## config.mk

```make
export PLATFORM = asap7
export DESIGN_NAME = evt_encoder_fifo
export DESIGN_NICKNAME = d
export VERILOG_FILES = /design/src/rtl/evt_encoder_fifo.sv
export SDC_FILE = /design/constraint.sdc
export NUM_CORES = 1
export LEC_CHECK = 0
export ABC_AREA = 0
export BUFFER_PORTS_ARGS = -buffer_cell BUFx3_ASAP7_75t_R
export CORE_MARGIN = 1.5
export CORE_UTILIZATION = 55
export CORNER = BC
export DETAILED_ROUTE_END_ITERATION = 8
export MAX_ROUTING_LAYER = M5
export PLACE_DENSITY = 0.75
export SYNTH_ARGS = -nofsm -noshare
export SYNTH_HDL_FRONTEND = slang
export SYNTH_SLANG_ARGS = --single-unit
```

## constraint.sdc

```tcl
# times in ps, capacitances in fF
create_clock -name clk -period 290 [get_ports clk]
set_clock_uncertainty 15 [all_clocks]
set_input_delay 58 -clock clk [delete_from_list [all_inputs] [get_ports clk]]
set_output_delay 58 -clock clk [all_outputs]
set_load 1 [all_outputs]
```

## src/rtl/evt_encoder_fifo.sv

```systemverilog
// evt_encoder_fifo
// Turns one-hot row/column grants from the readout arbiter into binary
// (row, col) address events, optionally tagged with a free-running timestamp,
// and buffers them in a first-word-fall-through FIFO on a valid/ready stream.
// hold_o warns the arbiter one entry before the buffer fills.
// Optional feature macro: EVT_TIMESTAMP_EN (adds the TS_W-bit timestamp field).

module evt_encoder_fifo #(
    parameter int ROWS  = 4,
    parameter int COLS  = 4,
    parameter int DEPTH = 8,
    parameter int TS_W  = 16,
    localparam int RW = (ROWS > 1) ? $clog2(ROWS) : 1,
    localparam int CW = (COLS > 1) ? $clog2(COLS) : 1,
`ifdef EVT_TIMESTAMP_EN
    localparam bit TS_EN = 1'b1,
`else
    localparam bit TS_EN = 1'b0,
`endif
    localparam int TSW_EFF = TS_EN ? TS_W : 0,
    localparam int EW = TSW_EFF + RW + CW
) (
    input  logic            clk,
    input  logic            reset_n,
    input  logic [ROWS-1:0] x_gnt_i,
    input  logic [COLS-1:0] y_gnt_i,
    output logic [EW-1:0]   evt_data_o,
    output logic            evt_valid_o,
    input  logic            evt_ready_i,
    output logic            hold_o,
    output logic [7:0]      ovf_cnt_o,
    output logic            err_o
);

    localparam int AW    = $clog2(DEPTH);
    localparam int CNT_W = AW + 1;

    logic [RW-1:0]    w_row;
    logic [CW-1:0]    w_col;
    logic             w_x_multi;
    logic             w_y_multi;
    logic             w_gnt_vld;
    logic             w_capture;
    logic             w_push;
    logic             w_pop;
    logic             w_drop;
    logic [EW-1:0]    w_evt;
    logic [CNT_W-1:0] w_count_nxt;

    logic [ROWS-1:0]  r_prev_x;
    logic [COLS-1:0]  r_prev_y;
    logic             r_prev_vld;
    logic [EW-1:0]    r_mem [DEPTH];
    logic [AW-1:0]    r_wr_ptr;
    logic [AW-1:0]    r_rd_ptr;
    logic [CNT_W-1:0] r_count;
    logic             r_hold;
    logic [7:0]       r_ovf;
    logic             r_err;

    // Lowest-set-bit priority encode of both grant vectors.
    always_comb begin
        w_row = '0;
        for (int i = ROWS - 1; i >= 0; i--) begin
            if (x_gnt_i[i]) w_row = RW'(i);
        end
        w_col = '0;
        for (int j = COLS - 1; j >= 0; j--) begin
            if (y_gnt_i[j]) w_col = CW'(j);
        end
    end

    // A grant is a new event only on its first cycle or when the pair changes.
    assign w_x_multi = (x_gnt_i & (x_gnt_i - ROWS'(1))) != '0;
    assign w_y_multi = (y_gnt_i & (y_gnt_i - COLS'(1))) != '0;
    assign w_gnt_vld = (x_gnt_i != '0) && (y_gnt_i != '0);
    assign w_capture = w_gnt_vld &&
                       (!r_prev_vld || (x_gnt_i != r_prev_x) || (y_gnt_i != r_prev_y));

`ifdef EVT_TIMESTAMP_EN
    logic [TS_W-1:0] r_ts;

    // Free-running timestamp; wraps naturally at its width.
    always_ff @(posedge clk or negedge reset_n) begin
        if (!reset_n) r_ts <= '0;
        else          r_ts <= r_ts + TS_W'(1);
    end

    assign w_evt = {r_ts, w_row, w_col};
`else
    assign w_evt = {w_row, w_col};
`endif

    // When full, a push is still accepted if the head leaves in the same cycle.
    assign w_pop  = (r_count != '0) && evt_ready_i;
    assign w_push = w_capture && ((r_count != CNT_W'(DEPTH)) || w_pop);
    assign w_drop = w_capture && !w_push;

    // Next-state occupancy, shared by the count register and hold_o.
    always_comb begin
        w_count_nxt = r_count;
        if (w_push && !w_pop)      w_count_nxt = r_count + CNT_W'(1);
        else if (!w_push && w_pop) w_count_nxt = r_count - CNT_W'(1);
    end

    // Previous-grant history for deduplication.
    always_ff @(posedge clk or negedge reset_n) begin
        if (!reset_n) begin
            r_prev_x   <= '0;
            r_prev_y   <= '0;
            r_prev_vld <= 1'b0;
        end else begin
            r_prev_x   <= x_gnt_i;
            r_prev_y   <= y_gnt_i;
            r_prev_vld <= w_gnt_vld;
        end
    end

    // Storage array; contents are only observable through the count, so no reset.
    always_ff @(posedge clk) begin
        if (w_push) r_mem[r_wr_ptr] <= w_evt;
    end

    // Pointers, occupancy, back-pressure, overflow counter and sticky error.
    always_ff @(posedge clk or negedge reset_n) begin
        if (!reset_n) begin
            r_wr_ptr <= '0;
            r_rd_ptr <= '0;
            r_count  <= '0;
            r_hold   <= 1'b0;
            r_ovf    <= '0;
            r_err    <= 1'b0;
        end else begin
            if (w_push) r_wr_ptr <= r_wr_ptr + AW'(1);
            if (w_pop)  r_rd_ptr <= r_rd_ptr + AW'(1);
            r_count <= w_count_nxt;
            r_hold  <= (w_count_nxt >= CNT_W'(DEPTH - 1));
            if (w_drop && (r_ovf != 8'hFF)) r_ovf <= r_ovf + 8'd1;
            if (w_x_multi || w_y_multi)     r_err <= 1'b1;
        end
    end

    assign evt_valid_o = (r_count != '0);
    assign evt_data_o  = evt_valid_o ? r_mem[r_rd_ptr] : '0;
    assign hold_o      = r_hold;
    assign ovf_cnt_o   = r_ovf;
    assign err_o       = r_err;

endmodule

```

* After elaboration in Yosys (flattened, before gate mapping)
Memory sizes are Yosys's and may differ from the RTL's.
Index checks and enable logic that the tools add are counted.
** Operators by class
- Add/subtract/negate cells :: 7
- $lt $le $gt $ge :: 1
- Equality and inequality tests :: 4
- Multiplexer cells :: 13
- Bitwise operators :: 2
- Reduce and logical (&&, ||, !) cells :: 20
** Operators with widths (number)
- nonzero test 4 bit :: 5
- 2-to-1 mux 2 bit :: 8
- 2-to-1 mux 4 bit :: 3
- subtractor 4 x 1 -> 4 bit (second input constant) :: 3
- adder 8 x 1 -> 8 bit (second input constant) :: 1
- bitwise AND 4 bit :: 2
- logical AND 1 bit :: 8
- != test 4 bit :: 2
- != test 8 bit (second input constant) :: 1
- adder 3 x 1 -> 3 bit (second input constant) :: 2
- adder 4 x 1 -> 4 bit (second input constant) :: 1
- >= comparator 4 x 3 -> 1 bit (second input constant) :: 1
- logical OR 1 bit :: 4
- != test 4 bit (second input constant) :: 1
- logical NOT 1 bit :: 3
- 2-to-1 mux 1 bit :: 2
** Word-level totals
- Register bits :: 29
- RAM bits :: 32
- Input bits :: 11
- Output and inout port bits :: 15
- Word-level logic and storage cells :: 57
- Memories kept :: 1
** Memory list
- r_mem :: depth 8, width 4, rd ports 1, clocked after memory_dff 0, wr ports 1, line 53 : logic [EW-1:0] r_mem [DEPTH];

* Depth between registers and ports, before layout
Gate-level depths: netlist of run 1.
- Word-level depth :: 10
- Mapped depth :: 9
- Depth with buffers taken out :: 7

* Least setup slack after synthesis of run 1
Ideal clock, no wire load.
- Kind :: input port to flip-flop
- From :: in y_gnt_i[2]
- To :: reg r_hold, in the netlist hold_o
- Setup time :: 14.7 ps
- Arrival :: 222.1 ps
- Required time :: 260.3 ps
- Path slack :: 38.1 ps
- Stages on the path :: 8
- Path buffers :: 1
- Path through :: XNOR2x2 OR5x1 OA21x2 NAND2x2 BUFx6f OA21x2 XNOR2x2 AO31x2
** On the way
- Word-level cells in the longest chain between the ends :: 9
- Elaborated cells between the ends (all ways) :: 12
** Ends and longest elaborated chain
- start: declaration :: line 26 : input logic [COLS-1:0] y_gnt_i,
- != test 4 bit / nonzero test 4 bit (equally long branches) :: line 78, 76
- logical OR 1 bit / logical AND 1 bit (equally long branches) :: line 78, 76
- logical AND 1 bit (*) :: line 77 : assign w_capture = w_gnt_vld &&
- logical AND 1 bit (*) :: line 96 : assign w_push = w_capture && ((r_count != CNT_W'(DEPTH)) || w_pop);
- logical NOT 1 bit :: line 103 : else if (!w_push && w_pop) w_count_nxt = r_count - CNT_W'(1);
- logical AND 1 bit :: line 103
- 2-to-1 mux 4 bit :: line 103
- 2-to-1 mux 4 bit (*) :: line 102 : if (w_push && !w_pop) w_count_nxt = r_count + CNT_W'(1);
- named net w_count_nxt[2] :: line 48 : logic [CNT_W-1:0] w_count_nxt;
- >= comparator 4 x 3 -> 1 bit (*) :: line 137 : r_hold <= (w_count_nxt >= CNT_W'(DEPTH - 1));
- end signal: assignment :: line 137
- end: declaration :: line 57 : logic r_hold;
Mark *: on every way through the listed nets, which the timed path passes. The rest lies on a longest branch.
A chain may end at the register's enable or synchronous reset.

* Final worst setup path of run 1
- From :: reg r_rd_ptr[0]
- To :: out evt_data_o[3]
** On the way
- Word-level cells in the longest chain between the ends :: 2
** Ends and longest elaborated chain
- start: declaration :: line 55 : logic [AW-1:0] r_rd_ptr;
- start signal: assignment :: line 135 : if (w_pop) r_rd_ptr <= r_rd_ptr + AW'(1);
- memory read (8 x 4 bit)
- 2-to-1 mux 4 bit :: line 144 : assign evt_data_o = evt_valid_o ? r_mem[r_rd_ptr] : '0;
- end: declaration :: line 27 : output logic [EW-1:0] evt_data_o,
Every way passes these cells.

==> flow_metrics.env, run 1 <==
export IMPL_yosys_area_top_type="DFFASRHQNx1"
export IMPL_min_path_type="in -> reg"
export IMPL_finalSetupViolCount=0
export IMPL_yosys_area_share_simple=0.224
export IMPL_worst_slew_pin_slew_ps=66.5
export IMPL_outcome="finished, final reports clean"
export IMPL_cts_made_buffers=9
export IMPL_nets=387
export IMPL_gr_total_overflow=0
export IMPL_synth_compound_area_frac=0.171
export IMPL_drtIter0Drc=63
export IMPL_netlist_top_cells_count="53 x NAND2x1, 42 x INVx1, 37 x OA21x2, 32 x DFFHQNx1, 29 x DFFASRHQNx1"
export IMPL_via_per_inst=6.51
export IMPL_initial_utilization=0.572
export IMPL_die_area_um2=143
export IMPL_cts_root_buf="BUFx2"
export IMPL_critPathRequiredTime_ps=217
export IMPL_synth_xor_area_share=0.0732
export IMPL_grt_max_degree=35
export IMPL_place_inst=420
export IMPL_diodes=0
export IMPL_netlist_instances=315
export IMPL_maxCapViolCount=0
export IMPL_final_layout_size_suffix_gt1_frac=0.388
export IMPL_cts_max_path_buffers=2
export IMPL_grt_pass1_vias=2693
export IMPL_insertion_delay_ps=45
export IMPL_clock_sinks=61
export IMPL_dp_hpwl_um=526
export IMPL_synth_area_um2=44.0
export IMPL_antenna_left=0
export IMPL_relSlewSlack=0.792
export IMPL_die_width_um=11.9
export IMPL_critPathArrivalTime_ps=210
export IMPL_yosysSeqAreaShare=0.462
export IMPL_worstSetupStartpoint="r_rd_ptr[0]$_DFFE_PN0P_"
export IMPL_ys_types=34
export IMPL_portBuffers=25
export IMPL_drt_pass1_iter_count=4
export IMPL_max_vdd_ir_drop_v=0.00748
export IMPL_tns_ps=0
export IMPL_crit_path_start_kind="register"
export IMPL_drt_wirelength_per_cell_um=1.65
export IMPL_synth_top_cells_by_area="DFFASRHQNx1 25%, DFFHQNx1 21%, NAND2x1 11%, OA21x2 8.6%, XNOR2x2 6.9%"
export IMPL_endpoint="evt_data_o[3]"
export IMPL_path_max_fanout=34
export IMPL_yosysWarnings=1
export IMPL_drc_errors=0
export IMPL_synth_comb_area_leader="simple AND/OR/NAND/NOR gates"
export IMPL_p_leak_uw=0.0290
export IMPL_worstReg2RegEnd="hold_o$_DFF_PN0_"
export IMPL_place_congestion=0.589
export IMPL_num_io_pins=26
export IMPL_hold_viol_final=0
export IMPL_ys_ff_latch=61
export IMPL_fin_crit_sh=0.975
export IMPL_fill_cells=402
export IMPL_r2r_start="r_prev_x[0]$_DFF_PN0_"
export IMPL_area_delta_synth_final_pct=14.8
export IMPL_fmax_mhz=3540
export IMPL_row_count=32
export IMPL_cts_setup_buffers=0
export IMPL_synthArstFlopShare=0.475
export IMPL_path_clk_slew_ps=24
export IMPL_h_tree_depth=3
export IMPL_grt_pass1_wl_um=1220
export IMPL_fin_crit_ps=283
export IMPL_r2r_cells=7
export IMPL_cts_tree="built"
export IMPL_yosysMostFrequentCell="NAND2x1"
export IMPL_coreArea_um2=77.0
export IMPL_rsz0062_at_grt="no"
export IMPL_avgSynthCellArea_um2=0.140
export IMPL_synth_top_area_frac=0.250
export IMPL_r2r_setup_slack_ps=46
export IMPL_cp_end_kind="primary output"
export IMPL_synth_fa_ha_area_frac=0.00298
export IMPL_powerDensity_nw_per_um2=32100
export IMPL_synth_main_ff_cell="DFFHQNx1"
export IMPL_drv_slew=0
export IMPL_vias=2895
export IMPL_track_usage=0.0878
export IMPL_wirelength_um=735
export IMPL_fp_dieH_um=11.9
export IMPL_setup_worst_path_class="reg -> out"
export IMPL_layoutNonFillerInstCount=445
power by group:
group          total (µW)  switching [µW]  internal (µW)
Combinational         761             317            443
Sequential            646             120            525
Clock                 217             117            101
Total                1620             554           1070
flip-flops by register name, summed over array words and instances, names as in the netlist:
register    cells
r_rd_ptr        3
ovf_cnt_o       8
r_count         4
r_wr_ptr        3
err_o           1
r_prev_y        4
r_mem          32
hold_o          1
r_prev_x        4
r_prev_vld      1
layout make-up:
class,count,area [µm²],area share
Clock buffer,14,1.36,0.0268
Clock inverter,2,0.146,0.00288
Inverter,42,1.84,0.0363
Multi-Input combinational cell,197,20.7,0.410
Sequential cell,61,20.3,0.402
Tap cell,64,1.87,0.0369
Tie cell,29,1.27,0.0251
Timing Repair Buffer,36,3.05,0.0603
cells by family after synthesis:
logic type / Yosys count
simple gates: 107
compound gates: 69
flops: 61
buf+inv: 56
xor+xnor: 20
fa+ha+maj: 1
other cells: 1
what timing repair did:
action,in CTS,in global routing
endpoints found under the hold margin,8,3
resized for setup,0,3
hold buffers,8,1
setup endpoints to repair,0,4
cells in the final DEF, fill, tap and decap left out, types with 8 or more instances in the layout:
| master | instances |
|---|---|
| AND3x1 | 8 |
| BUFx2 | 18 |
| BUFx3 | 26 |
| DFFASRHQNx1 | 29 |
| DFFHQNx1 | 32 |
| INVx1 | 42 |
| NAND2x1 | 53 |
| OA211x2 | 16 |
| OA21x2 | 37 |
| OR3x1 | 15 |
| TIEHIx1 | 29 |
| XNOR2x2 | 19 |
worst max-delay path: stages, from the launching register on:
cell,delay [ps]
DFFASRHQNx1,42
BUFx5,29
NAND2x1,9
OA211x2,29
OR3x1,20
AND3x1,12
BUFx3,13
worst min-delay path by stage:
stage / startpoint / endpoint / slack [ps] / depth (start not counted)
floorplan: ovf_cnt_o[7]$_DFFE_PN0P_ / ovf_cnt_o[7]$_DFFE_PN0P_ / 22 / 1
global placement: ovf_cnt_o[7]$_DFFE_PN0P_ / ovf_cnt_o[7]$_DFFE_PN0P_ / 24 / 1
global route: y_gnt_i[3] / r_prev_y[3]$_DFF_PN0_ / 5 / 2
finish: x_gnt_i[0] / r_prev_x[0]$_DFF_PN0_ / 9 / 2
CTS: reset_n / r_prev_x[2]$_DFF_PN0_ / 2 / 1
detailed placement: ovf_cnt_o[7]$_DFFE_PN0P_ / ovf_cnt_o[7]$_DFFE_PN0P_ / 24 / 1
per-stage QoR:
stage                     power (µW)  area (µm²)  setup WS (ps)  utilization  hold WS (ps)
after floorplan                 1310        45.3           38.1            -          22.5
after global placement          1410        48.4           18.7        0.628          23.9
after detailed placement        1410        48.4           15.3        0.628          24.4
after CTS                       1630        50.4           2.10        0.655          1.85
after global routing            1680        50.5           2.03        0.657          5.20
final                           1620        50.5           7.31        0.657          8.73
layer usage:
layer / track usage / wire, µm / up-vias
M1: - / - / 1134
M2: 0.147 / 298 / 1619
M3: 0.131 / 357 / 112
M4: 0.0180 / 43 / 30
M5: 0.0339 / 35 / 0
M6: - / 0 / 0
M7: - / 0 / -
Power figures use the tool's default switching activity.
==> run 2: changes to the inputs <==
--- a/config.mk
+++ b/config.mk
@@ -13,6 +13,7 @@
 export DETAILED_ROUTE_END_ITERATION = 8
 export MAX_ROUTING_LAYER = M5
 export PLACE_DENSITY = 0.75
+export REMOVE_ABC_BUFFERS = 1
 export SYNTH_ARGS = -nofsm -noshare
 export SYNTH_HDL_FRONTEND = slang
 export SYNTH_SLANG_ARGS = --single-unit
==> flow_metrics.env, run 2 (same netlist as run 1, synthesis figures left out) <==
export IMPL_crit_slowest_cell="DFFASRHQNx1"
export IMPL_fmax_mhz=3530
export IMPL_min_path_type="in -> reg"
export IMPL_maxCapViolCount=0
export IMPL_power_frac_seq=0.396
export IMPL_critPathRequiredTime_ps=217
export IMPL_tns_ps=0
export IMPL_grt_pass1_vias=2540
export IMPL_slowest_delay_ps=41
export IMPL_gr_total_overflow=0
export IMPL_wl_m4_um=60
export IMPL_largest_register_ffs=32
export IMPL_row_count=32
export IMPL_crit_path_start_kind="register"
export IMPL_clock_sinks=61
export IMPL_die_area_um2=143
export IMPL_initial_utilization=0.572
export IMPL_drt_pass1_iter_count=2
export IMPL_via_per_inst=6.33
export IMPL_die_width_um=11.9
export IMPL_intPower_uw=1070
export IMPL_critPathArrivalTime_ps=211
export IMPL_relSlewSlack=0.793
export IMPL_setup_slack_ps=6.50
export IMPL_place_congestion=0.621
export IMPL_m3_length_um=342
export IMPL_drtIter0Drc=106
export IMPL_wirelength_um=735
export IMPL_cts_max_path_buffers=2
export IMPL_track_usage=0.0864
export IMPL_rsz0062_at_grt="no"
export IMPL_largest_register="r_mem"
export IMPL_coreArea_um2=77.0
export IMPL_vias=2819
export IMPL_min_delay_start="y_gnt_i[3]"
export IMPL_drv_slew=0
export IMPL_path_max_fanout=34
export IMPL_num_io_pins=26
export IMPL_dp_slack_ps=16.4
export IMPL_setup_worst_path_class="reg -> out"
export IMPL_outcome="finished, final reports clean"
export IMPL_hold_viol_final=0
export IMPL_switching_share=0.342
export IMPL_p_comb_frac=0.468
export IMPL_final_cell_mix="53 x NAND2x1, 42 x INVx1, 37 x OA21x2, 32 x DFFHQNx1"
export IMPL_antenna_left=0
export IMPL_cp_end_kind="primary output"
export IMPL_holdWs_ps=9.11
export IMPL_cts_made_buffers=9
export IMPL_insertion_delay_ps=45
export IMPL_diodes=0
export IMPL_fin_crit_ps=283
export IMPL_cts_tree="built"
export IMPL_fp_dieH_um=11.9
export IMPL_h_tree_depth=3
export IMPL_final_layout_size_suffix_gt1_frac=0.388
export IMPL_p_leak_uw=0.0290
export IMPL_cts_setup_buffers=0
export IMPL_grt_max_degree=35
export IMPL_max_vdd_ir_drop_v=0.00836
export IMPL_switchingPower_uw=556
export IMPL_cts_root_buf="BUFx2"
export IMPL_nets=387
export IMPL_area_delta_synth_final_pct=14.8
export IMPL_cp_top_family="buffers and inverters"
export IMPL_worstSetupStartpoint="r_rd_ptr[0]$_DFFE_PN0P_"
export IMPL_worst_slew_pin_slew_ps=66.3
export IMPL_fin_crit_sh=0.978
export IMPL_drc_errors=0
export IMPL_powerDensity_nw_per_um2=32200
export IMPL_path_cells="BUFx5 -> NAND2x1 -> OA211x2 -> OR3x1 -> AND3x1 -> BUFx3"
export IMPL_power_frac_clock=0.136
export IMPL_path_clk_slew_ps=24
export IMPL_finalSetupViolCount=0
export IMPL_r2r_start="r_prev_y[2]$_DFF_PN0_"
export IMPL_portBuffers=25
export IMPL_layout_commonest_cell="NAND2x1"
export IMPL_drt_wirelength_per_cell_um=1.65
export IMPL_crit_buf_inv=2
export IMPL_dp_hpwl_um=508
export IMPL_drt_m2_wl_um=304
export IMPL_grt_pass1_wl_um=1200
[run 2: cell types whose count changed in the layout (fill, tap and decap cells not counted)]
cell	before	now
BUFx2	18	19
INVx3	2	3
BUFx12	1	2
BUFx3	26	27
BUFx4f	4	0
[run 2: timing repair]
action | 4_1_cts | 5_1_grt
hold buffers | 7 | 2
gates resized for setup | 0 | 3
hold endpoints to repair | 7 | 4
setup endpoints to repair | 0 | 4
[run 2: final timing paths]
check	to	slack (ps)	cells after the start
setup reg to reg	hold_o$_DFF_PN0_	47	7
setup / recovery	evt_data_o[3]	7	6
min in group asynchronous	r_prev_y[3]$_DFF_PN0_	12	2
hold / removal	r_prev_y[3]$_DFF_PN0_	9	2
hold reg to reg	ovf_cnt_o[7]$_DFFE_PN0P_	25	1
max in group asynchronous	hold_o$_DFF_PN0_	227	2
[run 2: power by group through the flow]
stage	clock, µW	combinational (µW)	sequential [µW]
global route	233	797	654
global placement	0	748	657
finish	222	762	645
detailed placement	0	755	656
floorplan	0	609	674
CTS	223	761	645
[run 2: layer usage]
metal	up-vias	track usage	share of wire
M6	0	-	0
M3	129	0.119	0.47
M2	1532	0.161	0.41
M7	-	-	0
M5	0	0.0268	0.037
M1	1134	-	-
M4	24	0.0203	0.082
[run 2: metrics by stage]
step,utilization,std cells,instance area [µm²],total power (µW)
final,0.657,445,50.5,1630
after global routing,0.657,445,50.5,1680
after CTS,0.654,443,50.4,1630
after detailed placement,0.628,420,48.4,1410
after global placement,0.628,420,48.4,1400
after floorplan,-,329,44.1,1280
[run 2: final cells by class]
type | count | area [µm²]
inverter | 42 | 1.84
timing repair buffer | 36 | 3.05
fill | 422 | 26.4
clock inverter | 3 | 0.219
multi-input combinational | 197 | 20.7
clock buffer | 13 | 1.28
sequential | 61 | 20.3
tie | 29 | 1.27
tap | 64 | 1.87
==> run 3: changes to the inputs <==
--- a/config.mk
+++ b/config.mk
@@ -8,11 +8,12 @@
 export ABC_AREA = 0
 export BUFFER_PORTS_ARGS = -buffer_cell BUFx3_ASAP7_75t_R
 export CORE_MARGIN = 1.5
-export CORE_UTILIZATION = 55
+export CORE_UTILIZATION = 60
 export CORNER = BC
 export DETAILED_ROUTE_END_ITERATION = 8
 export MAX_ROUTING_LAYER = M5
-export PLACE_DENSITY = 0.75
+export PLACE_DENSITY = 0.8
+export RECOVER_POWER = 100
 export REMOVE_ABC_BUFFERS = 1
 export SYNTH_ARGS = -nofsm -noshare
 export SYNTH_HDL_FRONTEND = slang
==> flow_metrics.env, run 3 (same netlist as run 1, synthesis figures left out) <==
export IMPL_path_max_fanout=34
export IMPL_p_leak_uw=0.0280
export IMPL_initial_utilization=0.617
export IMPL_portBuffers=25
export IMPL_cts_max_path_buffers=2
export IMPL_max_vdd_ir_drop_v=0.00866
export IMPL_rsz0062_at_grt="no"
export IMPL_place_inst=418
export IMPL_crit_buf_inv=2
export IMPL_cts_made_buffers=9
export IMPL_drtIter0Drc=72
export IMPL_cts_tree="built"
export IMPL_r2r_cells=7
export IMPL_drc_errors=0
export IMPL_path_clk_slew_ps=23
export IMPL_place_congestion=0.574
export IMPL_endpoint="evt_data_o[3]"
export IMPL_switching_share=0.345
export IMPL_intPower_uw=1060
export IMPL_insertion_delay_ps=45
export IMPL_area_delta_synth_final_pct=13.6
export IMPL_r2r_start="r_prev_x[0]$_DFF_PN0_"
export IMPL_critPathArrivalTime_ps=210
export IMPL_holdWs_ps=12.2
export IMPL_layoutNonFillerInstCount=443
export IMPL_finalSetupViolCount=0
export IMPL_antenna_left=0
export IMPL_slowest_delay_ps=45
export IMPL_die_area_um2=134
export IMPL_drt_pass1_iter_count=4
export IMPL_setup_worst_path_class="reg -> out"
export IMPL_crit_path_start_kind="register"
export IMPL_cts_root_buf="BUFx2"
export IMPL_track_usage=0.0912
export IMPL_critPathRequiredTime_ps=217
export IMPL_num_io_pins=26
export IMPL_crit_slowest_cell="DFFASRHQNx1"
export IMPL_dp_slack_ps=17.0
export IMPL_hold_viol_final=0
export IMPL_fin_crit_ps=283
export IMPL_worstSetupStartpoint="r_rd_ptr[0]$_DFFE_PN0P_"
export IMPL_setup_slack_ps=6.65
export IMPL_power_frac_clock=0.127
export IMPL_wirelength_um=759
export IMPL_powerDensity_nw_per_um2=32300
export IMPL_largest_register="r_mem"
export IMPL_p_comb_frac=0.472
export IMPL_drv_slew=0
export IMPL_relSlewSlack=0.702
export IMPL_final_cell_mix="54 x NAND2x1, 43 x INVx1, 40 x BUFx2, 37 x OA21x2, 32 x DFFHQNx1"
export IMPL_diodes=0
export IMPL_via_per_inst=6.56
export IMPL_cp_end_kind="primary output"
export IMPL_min_delay_start="y_gnt_i[3]"
export IMPL_coreArea_um2=71.4
export IMPL_fp_dieH_um=11.6
export IMPL_outcome="finished, final reports clean"
export IMPL_worstReg2RegEnd="hold_o$_DFF_PN0_"
export IMPL_h_tree_depth=3
export IMPL_dp_hpwl_um=539
export IMPL_nets=387
export IMPL_min_path_type="in -> reg"
export IMPL_grt_max_degree=35
export IMPL_row_count=31
export IMPL_path_cells="BUFx10 -> NAND2x1 -> OA211x2 -> OR3x1 -> AND3x1 -> BUFx3"
export IMPL_die_width_um=11.6
export IMPL_maxCapViolCount=0
export IMPL_worst_slew_pin_slew_ps=95.4
export IMPL_drt_wirelength_per_cell_um=1.71
export IMPL_r2r_setup_slack_ps=24
export IMPL_cp_top_family="flip-flops"
export IMPL_vias=2907
export IMPL_switchingPower_uw=556
export IMPL_fmax_mhz=3530
export IMPL_largest_register_ffs=32
export IMPL_final_layout_size_suffix_gt1_frac=0.367
export IMPL_tns_ps=0
export IMPL_grt_pass1_wl_um=1230
export IMPL_grt_pass1_vias=2656
export IMPL_layout_commonest_cell="NAND2x1"
export IMPL_power_frac_seq=0.401
export IMPL_clock_sinks=61
export IMPL_cp_num_cells=6
export IMPL_gr_total_overflow=0
export IMPL_fin_crit_sh=0.977
-- run 3: changes by cell type in the layout (fill, tap and decap cells not counted), sizes merged --
cell and delta:
BUF +1, INV -1
-- run 3: what timing repair did --
action / 4_1_cts / 5_1_grt
setup buffers: 0 / 0
hold buffers: 8 / 1
cloned: 0 / 0
resized for setup: 1 / 4
setup endpoints to repair: 1 / 4
hold endpoints to repair: 8 / 1
-- run 3: per-stage QoR --
step	power, µW	util	instance area (µm²)
floorplan	1280	-	44.1
global placement	1410	0.676	48.3
detailed placement	1410	0.676	48.3
CTS	1610	0.704	50.3
global route	1660	0.700	50.0
finish	1610	0.700	50.0
-- run 3: cell type report --
| class | instances | area (µm²) |
|---|---|---|
| fill | 372 | 21.4 |
| tie | 29 | 1.27 |
| clock inverter | 2 | 0.117 |
| clock buffer | 14 | 1.27 |
| tap | 62 | 1.81 |
| timing repair buffer | 36 | 2.84 |
| multi-input combinational | 197 | 20.6 |
| inverter | 42 | 1.84 |
| sequential | 61 | 20.3 |
-- run 3: power groups by stage --
stage	combinational, µW	sequential, µW	clock [µW]
3_5_place_dp	756	658	0
6_report	762	647	205
5_1_grt	793	656	215
3_3_place_gp	750	656	0
2_1_floorplan	609	674	0
4_1_cts	763	646	204
-- run 3: worst min path at each step --
stage,to,slack (ps),cells past startpoint
floorplan,ovf_cnt_o[7]$_DFFE_PN0P_,22,1
global placement,ovf_cnt_o[7]$_DFFE_PN0P_,24,1
detailed placement,ovf_cnt_o[7]$_DFFE_PN0P_,24,1
CTS,r_prev_x[3]$_DFF_PN0_,3,1
global route,r_prev_y[3]$_DFF_PN0_,10,2
finish,r_prev_y[3]$_DFF_PN0_,12,2
-- run 3: per-layer routing --
metal  track usage  wire [µm]
M7               -          0
M6               -          0
M5          0.0274         25
M4          0.0192         56
M3           0.133        362
M2           0.163        315
